## src/rtl/complex_result_collector.sv

```systemverilog
// Reassembles U-element result chunks from the matrix-by-vector decoder into an N-element vector.
// Optional feature macro: COLLECTOR_PAD_CHECK_EN (flags nonzero data in discarded padding slots).
module complex_result_collector #(
  parameter int no_of_eqn_per_cluster = 3,
  parameter int element_width         = 64,
  parameter int no_of_units           = 4,
  parameter int NI                    = 8
) (
  input  logic                                       clk,
  input  logic                                       reset,
  input  logic                                       start,
  input  logic [element_width*no_of_units-1:0]       in_data,
  input  logic                                       in_valid,
  output logic [element_width*no_of_eqn_per_cluster-1:0] out_full,
  output logic                                       finish,
  output logic                                       busy,
  output logic                                       overflow,
  output logic                                       pad_error
);

  localparam int N          = no_of_eqn_per_cluster;
  localparam int W          = element_width;
  localparam int U          = no_of_units;
  localparam int ADDITIONAL = NI - (N % NI);
  localparam int TOTAL      = N + ADDITIONAL;
  localparam int CHUNKS     = TOTAL / U;
  localparam int CNT_W      = $clog2(CHUNKS + 1);
  localparam logic [CNT_W-1:0] LAST_CHUNK = CNT_W'(CHUNKS - 1);

  // Handshake: in_valid is a one-cycle strobe qualifying in_data; there is no
  // ready, so every strobe seen in COLLECT with start high is consumed that edge.
  typedef enum logic [1:0] {
    IDLE    = 2'd0,
    COLLECT = 2'd1,
    DONE    = 2'd2
  } state_t;

  state_t           state;
  logic [CNT_W-1:0] chunk_cnt;
  logic             capture;
  logic             enter_collect;

  assign capture       = (state == COLLECT) && start && in_valid;
  assign enter_collect = (state == IDLE) && start;

  always_ff @(posedge clk or posedge reset) begin
    if (reset) begin
      state     <= IDLE;
      chunk_cnt <= '0;
      out_full  <= '0;
      finish    <= 1'b0;
      busy      <= 1'b0;
      overflow  <= 1'b0;
    end else begin
      case (state)
        IDLE: begin
          if (start) begin
            state     <= COLLECT;
            busy      <= 1'b1;
            chunk_cnt <= '0;
            out_full  <= '0;
            overflow  <= 1'b0;
          end
        end
        COLLECT: begin
          if (!start) begin
            state <= IDLE;
            busy  <= 1'b0;
          end else if (in_valid) begin
            // Element e lives in chunk e/U at slot e%U; padding slots are never written.
            for (int e = 0; e < N; e++) begin
              if (chunk_cnt == CNT_W'(e / U))
                out_full[W*(N-e)-1 -: W] <= in_data[W*(U-(e % U))-1 -: W];
            end
            chunk_cnt <= chunk_cnt + 1'b1;
            if (chunk_cnt == LAST_CHUNK) begin
              state  <= DONE;
              busy   <= 1'b0;
              finish <= 1'b1;
            end
          end
        end
        DONE: begin
          if (!start) begin
            state  <= IDLE;
            finish <= 1'b0;
          end else if (in_valid) begin
            overflow <= 1'b1;
          end
        end
        default: begin
          state  <= IDLE;
          busy   <= 1'b0;
          finish <= 1'b0;
        end
      endcase
    end
  end

`ifdef COLLECTOR_PAD_CHECK_EN
  logic pad_hit;

  always_comb begin
    pad_hit = 1'b0;
    for (int c = 0; c < CHUNKS; c++) begin
      for (int j = 0; j < U; j++) begin
        if ((c * U + j >= N) && (chunk_cnt == CNT_W'(c)) &&
            (in_data[W*(U-j)-1 -: W] != '0))
          pad_hit = 1'b1;
      end
    end
  end

  always_ff @(posedge clk or posedge reset) begin
    if (reset)
      pad_error <= 1'b0;
    else if (enter_collect)
      pad_error <= 1'b0;
    else if (capture && pad_hit)
      pad_error <= 1'b1;
  end
`else
  logic unused_pad;
  assign unused_pad = capture ^ enter_collect;
  assign pad_error  = 1'b0;
`endif

endmodule

```

## config.mk

```make
export PLATFORM = asap7
export DESIGN_NAME = complex_result_collector
export DESIGN_NICKNAME = d
export VERILOG_FILES = /design/src/rtl/complex_result_collector.sv
export SDC_FILE = /design/constraint.sdc
export NUM_CORES = 1
export LEC_CHECK = 0
export ABC_CLOCK_PERIOD_IN_PS = 930
export BUFFER_PORTS_ARGS = -buffer_cell BUFx2_ASAP7_75t_R
export CORE_MARGIN = 1
export CORE_UTILIZATION = 33
export CORNER = TC
export DETAILED_ROUTE_END_ITERATION = 8
export PLACE_DENSITY = 0.62
export SYNTH_ARGS = -nofsm -noshare
export SYNTH_HDL_FRONTEND = slang
export SYNTH_SLANG_ARGS = --single-unit
```

## constraint.sdc

```tcl
# times in ps, capacitances in fF
create_clock -name clk -period 930 [get_ports clk]
set_clock_uncertainty 10 [all_clocks]
set_input_delay 186 -clock clk [delete_from_list [all_inputs] [get_ports clk]]
set_output_delay 186 -clock clk [all_outputs]
set_load 5 [all_outputs]
```

Word level (Yosys, flattened, before mapping)
Cells that the tools add are included.
{"block": "word_totals", "wordCells": 63, "register_bits": 199, "out_inout_bits": 196}
{"block": "classes", "muxes": 31, "eq_ne": 13, "reduce_logical": 10, "addsub": 1, "n_bitwise": 2}
{"op": "$mux W192", "count": 3}
{"op": "$pmux W192 S2", "count": 1}
{"op": "$mux W64", "count": 3}
{"op": "$mux W2", "count": 8}
{"op": "$reduce_and A4 Y1", "count": 4}
{"op": "$ne A2 B2 Y1 const B", "count": 6}
{"op": "$mux W1", "count": 11}
{"op": "$reduce_and A5 Y1", "count": 2}
{"op": "$pmux W1 S3", "count": 2}
{"op": "$pmux W2 S3", "count": 1}
{"op": "$eq A2 B1 Y1 const B", "count": 2}
{"op": "$logic_not A2 Y1", "count": 2}
{"op": "$ne A2 B1 Y1 const B", "count": 2}
{"op": "$pmux W2 S2", "count": 1}
{"op": "$reduce_bool A2 Y1", "count": 2}
{"op": "$ne A3 B2 Y1 const B", "count": 1}
{"op": "$ne A3 B3 Y1 const B", "count": 1}
{"op": "$add A2 B1 Y2 const B", "count": 1}
{"op": "$eq A2 B2 Y1 const B", "count": 1}
{"op": "$not A1 Y1", "count": 2}
{"op": "$pmux W1 S2", "count": 1}

Longest topological paths before layout
Gate-level depths: netlist (run 1).
{"block": "logic_depth", "ltp_word": 5, "depth_mapped": 6, "depth_no_buf": 4}

Least setup slack after synthesis (run 1)
OpenSTA, ideal clock, no wires.
{"block": "synth_timing", "kind": "input to register", "startpoint": "input in_valid", "endpoint": "register out_full[0]", "stages": 5, "path_slack_ps": 589.1, "path_buffers": 2, "setup_ps": 19.0, "arrival_time_ps": 311.9, "path_cell_list": "AND3x4 AND3x4 BUFx12f BUFx12f AO22x2"}
{"block": "synth_between", "elab_chain_len": 2}
{"element": "start, declared", "line_no": "13", "rtl": "input logic in_valid,"}
{"element": "$ne A2 B2 Y1 (no line)"}
{"element": "$reduce_and A5 Y1 (no line)"}
{"element": "end signal, assigned by index", "line_no": "73", "rtl": "out_full[W*(N-e)-1 -: W] <= in_data[W*(U-(e % U))-1 -: W];"}
{"element": "end, declared", "line_no": "14", "rtl": "output logic [element_width*no_of_eqn_per_cluster-1:0] out_full,"}
No other way between the ends.
A chain may end at the register's enable or synchronous reset.

Worst setup path after layout (run 1)
{"block": "layout_timing", "startpoint": "input in_valid", "endpoint": "register out_full[8]"}
Same word-level chain as after synthesis.

==> results of run 1 <==
[Yosys cell counts (all sizes together)]
| cell | count | area [um^2] |
|---|---|---|
| AO22 | 192 | 27.8 |
| AND3 | 2 | 0.408 |
| INV | 201 | 8.81 |
| AO21 | 6 | 0.525 |
| AND4 | 1 | 0.102 |
| AO32 | 1 | 0.117 |
| DFFASRHQN | 199 | 75.4 |
| OA21 | 2 | 0.204 |
| BUF | 44 | 5.88 |
| OAI21 | 2 | 0.233 |
| AND2 | 2 | 0.233 |
| OR3 | 3 | 0.262 |
| NAND2 | 4 | 0.350 |
| TIELO | 1 | 0.0437 |
| TIEHI | 1 | 0.0437 |
[worst min path at each step]
| stage | start | endpoint | slack, ps | cells past startpoint |
|---|---|---|---|---|
| after floorplan | chunk_cnt[1] | chunk_cnt[1] | 61 | 2 |
| after global placement | finish | finish | 56 | 3 |
| after detailed placement | finish | finish | 56 | 3 |
| after CTS | finish | finish | 56 | 3 |
| after global routing | out_full[128] | out_full[128] | 58 | 2 |
| final | finish | finish | 55 | 3 |
[cells in the final DEF (no fill, tap or decap), types with 3 or more instances in the layout]
master,synthesis,layout
AO21x1,6,6
INVx3,0,4
AO22x1,12,12
AO22x2,180,180
OR3x1,3,3
DFFASRHQNx1,199,199
NAND2x1,4,4
BUFx2,21,393
INVx1,200,199
BUFx6f,10,3
TIEHIx1,1,199
INVx5,0,3
BUFx10,0,18
[sequential cells by signal, summed over array words and instances, names as in the netlist]
| name | count |
|---|---|
| state | 2 |
| finish | 1 |
| out_full | 192 |
| busy | 1 |
| overflow | 1 |
| chunk_cnt | 2 |
[metal layers]
layer	vias up	track usage	share of wire
M1	3091	-	-
M2	4435	0.174	0.37
M3	670	0.124	0.39
M4	195	0.0590	0.17
M5	2	0.0408	0.075
M6	0	0	0
M7	-	0	0
[final cells by class]
type	count	share of cell area
inverters	201	0.0545
clock buffers	23	0.0257
tie cells	200	0.0539
multi-input cells	215	0.186
clock inverters	9	0.00494
well taps	140	0.0252
repair buffers	397	0.184
flip-flops and latches	199	0.465
[where the power goes]
group / leakage, nW / total [mW] / internal (mW) / switching [mW]
logic: 75.2 / 0.184 / 0.0691 / 0.114
registers: 29.9 / 0.218 / 0.208 / 0.00905
clock network: 7.03 / 0.187 / 0.0957 / 0.0914
[through the flow]
step                setup slack (ps)  cell area [um^2]  hold WS [ps]  power (mW)
floorplan                        189               129          60.5       0.353
global placement                 407               156          55.5       0.404
detailed placement               406               156          56.3       0.405
CTS                              493               161          55.7       0.594
global route                     472               162          58.4       0.609
finish                           463               162          55.5       0.588
[cell families (layout without fill, tap and decap cells)]
family	count (synthesis)	in the layout
and+or+nand+nor	12	12
other	2	200
buffers and inverters	245	630
AOI/OAI and AO/OA	203	203
DFF	199	199
[worst max-delay path: cells and delay by family]
kind | cells | cell delay, ps
buffers and inverters | 3 | 112
AOI/OAI and AO/OA | 1 | 48
and+or+nand+nor | 2 | 101
==> metrics.txt, run 1 <==
fillcell total 1837; Final HPWL DP 2.14 mm; Core Util, Final 0.450; simple-gate share of the synthesized area 0.0113; Routed Antenna Nets 0; drt pass-1 iters 4; pwr dens 3630 nW/um^2; # hold bufs at CTS 0; reg-to-reg endpoint out_full[8]; clk root buf BUFx4; Ports 456; Reg clk slew, reported paths 18 ps; Fmax 2.14 GHz; Slew HR 0.376; detailed-route wire length 2.91 mm; CP Cell Sequence BUFx2 > AND3x4 > AND3x4 > BUFx6f > BUFx24 > AO22x2; Die ar. 445 um^2; ANT cells 0; Compound-Gate Fraction of Synth Area 0.240; reg2reg start state[0]; H-tree levels 4; CP required 983 ps; Sink Count 199; Syn Std Cell Area 120 um^2; share of cells above drive strength 1 0.496; r2r setup slk 503 ps; Std-Cell Rows 70; RSZ-0062 raised after global routing no; yosys warns 1; xor-xnor portion of the synthesized cell area 0; first-pass GRT wire length 4.43 mm; Max stage delay on crit path 71 ps; CP Launch Type input port; Placeable Area 360 um^2; TritonCTS clock tree done; die width 21.1 um; P&R area growth vs syn 34.7%; largest family of logic cells by synthesized area compound AO/OA/AOI/OAI gates; DR iter-0 viols 119; Layout Cells excl Fill 1384; Tcrit/Tclk final 0.502; vias per cell 6.06; Worst IR Drop VDD 0.00131 V; WL/cell 2.10 um; max cap viols 0; number of port buffers 390; crit path kind input port to flip-flop; LEAKAGE 112 nW; GPL Wtd Cong 0.552; status complete, no violations; critical path endpoint out_full[8]; Tmin final 467 ps; Synth cell types 21; Syn Inst Count 661; WP data arrival 520 ps; placed instance count 1350; Final Hold Vio Count 0; post-CTS setup buffers 0; vias in the first global route 7799; Seq cells post-synth 199; gr ovfl total 0; syn_area_per_cell 0.182 um^2; largest net degree at the start of global routing 116; Adder-Cell Fraction of Synth Area 0; Register Area 75.4 um^2; Setup crit end kind flip-flop; vias 8393; footprint of the multi-input gates 30.3 um^2; Slew Viols, Final 0; slowest CP cell AND3x4; WL M3 1.14 mm; M2 WL 1.07 mm; Worst Max-Slew Pin Slew 200 ps; CTS Buffer Depth 2; routed wl M4 481 um; Reg2Reg Depth 5; GRT Total Usage 0.0789; setup_tns 0 ps; Setup Viol. Count Final 0; post-CTS sizing 0; Hold/Removal Path Class flip-flop to flip-flop; die height 21.1 um; DRC errors left 0; Critical path origin in_valid; sequential fraction of the synthesis area 0.626; nets 1491; Initial Utilization 0.334; Most common cell on crit path AND3x4; CP Max Fanout 84; worst skew pair latency 86 ps; TritonCTS buffer count 17
(Power assumes the default switching activity.)
==> run 2, diff against run 1 <==
- ABC_CLOCK_PERIOD_IN_PS: 930 -> 440
- clock period: 930 -> 440 ps (I/O delays scaled with it)
==> run 2 against run 1 <==
The flow now finishes with violations (slew limit). Global-route usage increased by 0.22 points. Die area unchanged. Via count increased by 1.9%. Largest power group unchanged. First-iteration DRC count increased by 46%. Utilization increased by 0.081 points.
==> metrics.txt, run 2 (synthesis results as in run 1) <==
status finished with violations (was complete, no violations); violated checks slew limit; pwr dens 7750 nW/um^2 (was 3630 nW/um^2); CP Buf/Inv Count 1 (was 3); CTS Buffer Depth 2 (unchanged); DR iter-0 viols 174 (was 119); Register Area 75.4 um^2 (unchanged); Slew HR -0.000391 (was 0.376); GPL Wtd Cong 0.569 (was 0.552); # hold bufs at CTS 0 (unchanged); fillcell total 1826 (was 1837); post-CTS sizing 0 (unchanged); sw frac 0.361 (was 0.365); WP data arrival 428 ps (was 520 ps); Tcrit/Tclk final 0.820; post-place instance area 157 um^2 (was 156 um^2); Worst IR Drop VDD 0.00321 V (was 0.00131 V); Setup Viol. Count Final 0 (unchanged); GRT Total Usage 0.0811 (was 0.0789); hold depth 2 (was 3); crit path kind flip-flop to flip-flop (was input port to flip-flop); LEAKAGE 112 nW (about the same); most common cell after layout, fill and taps aside BUFx2 (unchanged); vias 8551 (was 8393); Slew Viols, Final 3 (was 0); most frequent cells in the layout 391 x BUFx2, 199 x INVx1, 199 x DFFASRHQNx1, 199 x TIEHIx1, 180 x AO22x2 (was 393 x BUFx2, 199 x INVx1, 199 x DFFASRHQNx1, 199 x TIEHIx1, 180 x AO22x2); gr ovfl total 0 (unchanged); CP Max Fanout 135 (was 84); die width 21.1 um (unchanged); die height 21.1 um (unchanged); H-tree levels 4 (unchanged); Initial Utilization 0.334 (unchanged); Die ar. 445 um^2 (unchanged); Sink Count 199 (unchanged); P&R area growth vs syn 34.9% (was 34.7%); footprint of the multi-input gates 30.3 um^2 (unchanged); worst skew pair latency 86 ps (about the same); post-route design area 163 um^2 (was 162 um^2); slowest CP cell DFFASRHQNx1 (was AND3x4); TritonCTS buffer count 17 (unchanged); vias in the first global route 8044 (was 7799); TritonCTS clock tree done (unchanged); DRC errors left 0 (unchanged); Clk pwr share 0.327 (was 0.318); ANT cells 0 (unchanged); vias per cell 6.17 (was 6.06); Std-Cell Rows 70 (unchanged); setup_tns 0 ps (unchanged); first-pass GRT wire length 4.55 mm (was 4.43 mm); sequential share of power 0.365 (was 0.370); Crit path depth 4 (was 6); CP required 507 ps (was 983 ps); drt pass-1 iters 4 (unchanged); share of cells above drive strength 1 0.497 (was 0.496); CP Cell Sequence AND2x4 > OAI21x1 > BUFx10 > AO22x2 (was BUFx2 > AND3x4 > AND3x4 > BUFx6f > BUFx24 > AO22x2); post-CTS setup buffers 0 (unchanged); Reg clk slew, reported paths 20 ps (was 18 ps); max FFs per register 192 (unchanged); internal power 0.804 mW (was 0.373 mW); Routed Antenna Nets 0 (unchanged); Worst Max-Slew Pin Slew 320 ps (was 200 ps); Reg2Reg Depth 4 (was 5); clk root buf BUFx4 (unchanged); largest net degree at the start of global routing 136 (was 116); Max stage delay on crit path 78 ps (was 71 ps); Ports 456 (unchanged); Final HPWL DP 2.23 mm (was 2.14 mm); Tmin final 361 ps; Fmax 2.77 GHz; Final Hold Vio Count 0 (unchanged); Placeable Area 360 um^2 (unchanged); Top reg by flops out_full (unchanged); WL/cell 2.15 um (was 2.10 um); Setup WS post-layout 79.2 ps (was 463 ps); CP Launch Type flip-flop (was input port); CP delay by family, top compound AO/OA/AOI/OAI gates (was buffers and inverters); NetSw 0.455 mW (was 0.215 mW); combinational fraction of design power 0.308 (was 0.312); Setup crit end kind flip-flop (unchanged); nets 1494 (was 1491); max cap viols 0 (unchanged); detailed-route wire length 2.98 mm (was 2.91 mm); number of port buffers 390 (unchanged); RSZ-0062 raised after global routing no (unchanged); Hold/Removal Path Class input port to flip-flop (was flip-flop to flip-flop); leading registers by flop count out_full: 192 flops, chunk_cnt: 2 flops, state: 2 flops (unchanged); pre-CTS setup slack 115 ps (was 406 ps)
## run 2: metal layers
metal  part of all wire  up-vias  wire length (um)  GRT usage
M1                    -     3097                 -          -
M2                 0.37     4577              1110      0.179
M3                 0.40      674              1180      0.132
M4                 0.16      199               490     0.0590
M5                0.067        4               198     0.0388
M6                    0        0                 0          0
M7                    0        -                 0          0
## run 2: worst register-to-register path: cells and delay by family, from the launching register on
kind            cells  stage delay, ps
compound gates      2             193
simple gates        1              31
buf+inv             1              40
flops               1              78
## run 2: power by group through the flow
stage	clock [mW]	sequential, mW	combinational, mW
after detailed placement	0	0.469	0.389
after global placement	0	0.468	0.388
after floorplan	0	0.467	0.279
after CTS	0.421	0.460	0.391
after global routing	0.436	0.462	0.406
final	0.412	0.460	0.388
## run 2: metrics by stage
step	utilization	instances	hold WS [ps]	total power, mW
floorplan	-	859	60.5	0.746
global placement	0.437	1355	55.1	0.857
CTS	0.451	1387	4.81	1.27
global route	0.451	1387	1.19	1.30
detailed placement	0.437	1355	56.0	0.859
finish	0.451	1387	9.45	1.26
## run 2: cell type report
type / instances / share of cell area
inverters: 201 / 0.0545
clock buffers: 24 / 0.0280
clock inverters: 8 / 0.00448
tie cells: 200 / 0.0538
multi-input cells: 215 / 0.186
flip-flops and latches: 199 / 0.464
well taps: 140 / 0.0251
repair buffers: 400 / 0.184
## run 2: worst paths after layout
kind	startpoint	end	slack [ps]
worst max-delay path	state[1]	out_full[169]	79
worst min-delay path	in_data[127]	out_full[63]	9
worst max register to register	state[1]	out_full[169]	79
worst min register to register	finish	finish	55
max in group asynchronous	reset	out_full[146]	298
min in group asynchronous	reset	out_full[150]	10
==> run 3, diff against run 2 <==
- ABC_AREA: default -> 1
- ABC_CLOCK_PERIOD_IN_PS: 440 -> 310
- PLACE_DENSITY: 0.62 -> 0.6
- clock period: 440 -> 310 ps (I/O delays scaled with it)
==> run 3 against run 2 <==
The flow finishes with violations (slew limit, setup timing). Synthesized area is 54% higher. Critical path depth is 1 higher. Sequential share of layout area is 15 points lower. Utilization is 2.5 points lower. Critical endpoint is now out_full[8]. Non-clock buffer count is 81 higher.
==> metrics.txt, run 3 <==
status finished with violations (unchanged); violated checks slew limit, setup timing (was slew limit); GRT Total Usage 0.0871 (was 0.0811); detailed-route wire length 4.83 mm (was 2.98 mm); Die ar. 662 um^2 (was 445 um^2); gr ovfl total 0 (unchanged); Worst IR Drop VDD 0.00616 V (was 0.00321 V); WP data arrival 421 ps (was 428 ps); combinational fraction of design power 0.618 (was 0.308); P&R area growth vs syn 27.4% (was 34.9%); die width 25.7 um (was 21.1 um); CTS Buffer Depth 2 (unchanged); Post-synth ARST share 1.00 (unchanged); Tcrit/Tclk final 1.20 (was 0.820); Fmax 2.70 GHz (was 2.77 GHz); max FFs per register 192 (unchanged); Routed Antenna Nets 0 (unchanged); pwr dens 23400 nW/um^2 (was 7750 nW/um^2); Sink Count 199 (unchanged); Setup WS post-layout -61.0 ps (was 79.2 ps); Worst Max-Slew Pin Slew 330 ps (was 320 ps); Slew HR -0.0301 (was -0.000391); count leader, synth NAND2x1 (was INVx1); vias per cell 6.78 (was 6.17); largest net degree at the start of global routing 104 (was 136); most common cell after layout, fill and taps aside BUFx2 (unchanged); Seq cells post-synth 199 (unchanged); H-tree levels 4 (unchanged); syn_area_per_cell 0.139 um^2 (was 0.182 um^2); vias 14.2k (was 8551); TritonCTS buffer count 17 (unchanged); Ports 456 (unchanged); Top reg by flops out_full (unchanged); Std-Cell Rows 87 (was 70); TritonCTS clock tree done (unchanged); post-place instance area 228 um^2 (was 157 um^2); Slew Viols, Final 20 (was 3); CP Max Fanout 103 (was 135); post-synth top area share 0.406 (was 0.626); GPL Wtd Cong 0.581 (was 0.569); clk root buf BUFx8 (was BUFx4); Initial Utilization 0.334 (about the same); post-route design area 237 um^2 (was 163 um^2); first-pass GRT wire length 7.27 mm (was 4.55 mm); max cap viols 0 (unchanged); Core Util, Final 0.426 (was 0.451); drt pass-1 iters 4 (unchanged); sw frac 0.500 (was 0.361); yosys warns 1 (unchanged); ANT cells 0 (unchanged); vias in the first global route 12.9k (was 8044); number of port buffers 390 (unchanged); crit path kind flip-flop to flip-flop (unchanged); Reg clk slew, reported paths 16 ps (was 20 ps); LEAKAGE 164 nW (was 112 nW); Commonest cells post-synth 202 x NAND2x1, 201 x INVx1, 200 x OAI21x1 (was 200 x INVx1, 199 x DFFASRHQNx1, 180 x AO22x2); Final Hold Vio Count 0 (unchanged); Final HPWL DP 3.58 mm (was 2.23 mm); RSZ-0062 raised after global routing yes (was no); CP required 360 ps (was 507 ps); Tmin final 371 ps (was 361 ps); sequential fraction of the synthesis area 0.406 (was 0.626); Setup Viol. Count Final 77 (was 0); synth top area cells DFFASRHQNx1 41%, NAND3x1 17%, OAI21x1 13% (was DFFASRHQNx1 63%, AO22x2 22%, INVx1 7.3%); pre-CTS setup slack -16.2 ps (was 115 ps); Setup crit end kind flip-flop (unchanged); leading registers by flop count out_full: 192 flops, chunk_cnt: 2 flops, state: 2 flops (unchanged); Synth cell types 22 (was 21); die height 25.7 um (was 21.1 um); Hold/Removal Path Class input port to flip-flop (unchanged); worst skew pair latency 82 ps (was 86 ps); Clk pwr share 0.135 (was 0.327); sequential share of power 0.247 (was 0.365); nets 2167 (was 1494); DR iter-0 viols 372 (was 174); Syn Inst Count 1340 (was 661); most frequent cells in the layout 394 x BUFx2, 202 x NAND2x1, 200 x INVx1, 200 x OAI21x1 (was 391 x BUFx2, 199 x INVx1, 199 x DFFASRHQNx1, 199 x TIEHIx1, 180 x AO22x2); ys flop type DFFASRHQNx1 (unchanged); area leader, netlist DFFASRHQNx1 (unchanged); DRC errors left 0 (unchanged); CP Launch Type flip-flop (unchanged); share of cells above drive strength 1 0.274 (was 0.497); WL/cell 2.31 um (was 2.15 um); Syn Std Cell Area 186 um^2 (was 120 um^2); Placeable Area 556 um^2 (was 360 um^2); internal power 2.77 mW (was 0.804 mW); NetSw 2.78 mW (was 0.455 mW)
run 3: cell types whose count changed in the layout (fill, tap and decap cells not counted), sizes merged, moves of 79 or more:
cell,change
BUF,+79
OAI21,+198
NAND3,+196
AND3,+190
AO22,-191
NAND2,+198
run 3: layer usage:
metal | GRT usage | wire (um)
M7 | 0 | 0
M6 | 0 | 0
M5 | 0.0251 | 170
M4 | 0.0452 | 627
M3 | 0.155 | 2150
M2 | 0.206 | 1880
run 3: cell type report:
cell class                 instances  area (um^2)
tap                              174         5.07
tie                              200         8.75
multi-input combinational        802         91.2
fill                            2729          319
clock buffer                      22         6.11
inverter                         206         9.36
clock inverter                     9        0.816
timing repair buffer             481         39.9
sequential                       199         75.4
run 3: final timing paths:
| kind | end | slack [ps] | cells past startpoint | start |
|---|---|---|---|---|
| min in group asynchronous | out_full[148] | 26 | 4 | reset |
| hold reg to reg | chunk_cnt[0] | 47 | 1 | chunk_cnt[0] |
| hold / removal | out_full[132] | 10 | 4 | in_data[196] |
| setup reg to reg | out_full[8] | -61 | 5 | state[0] |
| setup / recovery | out_full[8] | -61 | 5 | state[0] |
| max in group asynchronous | out_full[111] | 150 | 5 | reset |
run 3: metrics by stage:
step	setup TNS (ps)	total power, mW	hold slack [ps]	std cells
6_report	-2576	5.55	9.86	2093
5_1_grt	-4194	5.76	3.55	2093
4_1_cts	0	5.55	1.63	2088
3_5_place_dp	-321	4.79	47.2	2054
3_3_place_gp	-532	4.78	46.5	2054
2_1_floorplan	0	4.01	44.8	1538
run 3: cells by family (layout without fill, tap and decap cells):
family | count (synthesis) | count (layout) | share of synthesized area
simple gates | 596 | 596 | 0.358
buf+inv | 337 | 718 | 0.106
compound gates | 206 | 206 | 0.130
flops | 199 | 199 | 0.406
other cells | 2 | 200 | 0.000471
run 3: power by group through the flow:
stage / combinational (mW) / clock [mW] / sequential (mW)
detailed placement: 3.40 / 0 / 1.39
floorplan: 2.64 / 0 / 1.37
finish: 3.43 / 0.749 / 1.37
global placement: 3.39 / 0 / 1.39
global route: 3.58 / 0.785 / 1.39
CTS: 3.42 / 0.761 / 1.37
run 3: what timing repair did:
action / CTS / global route
hold buffers: 2 / 1
pin swaps: 0 / 16
hold endpoints to repair: 32 / 5
resized for setup: 3 / 12
setup buffers: 1 / 4
endpoints found under the setup margin: 106 / 160
run 3: worst max-delay path, stage by stage, from the launching register on:
cell and delay, ps:
DFFASRHQNx1 81, INVx4 24, BUFx10 33, AND3x1 64, NAND3x1 14, NAND2x1 16
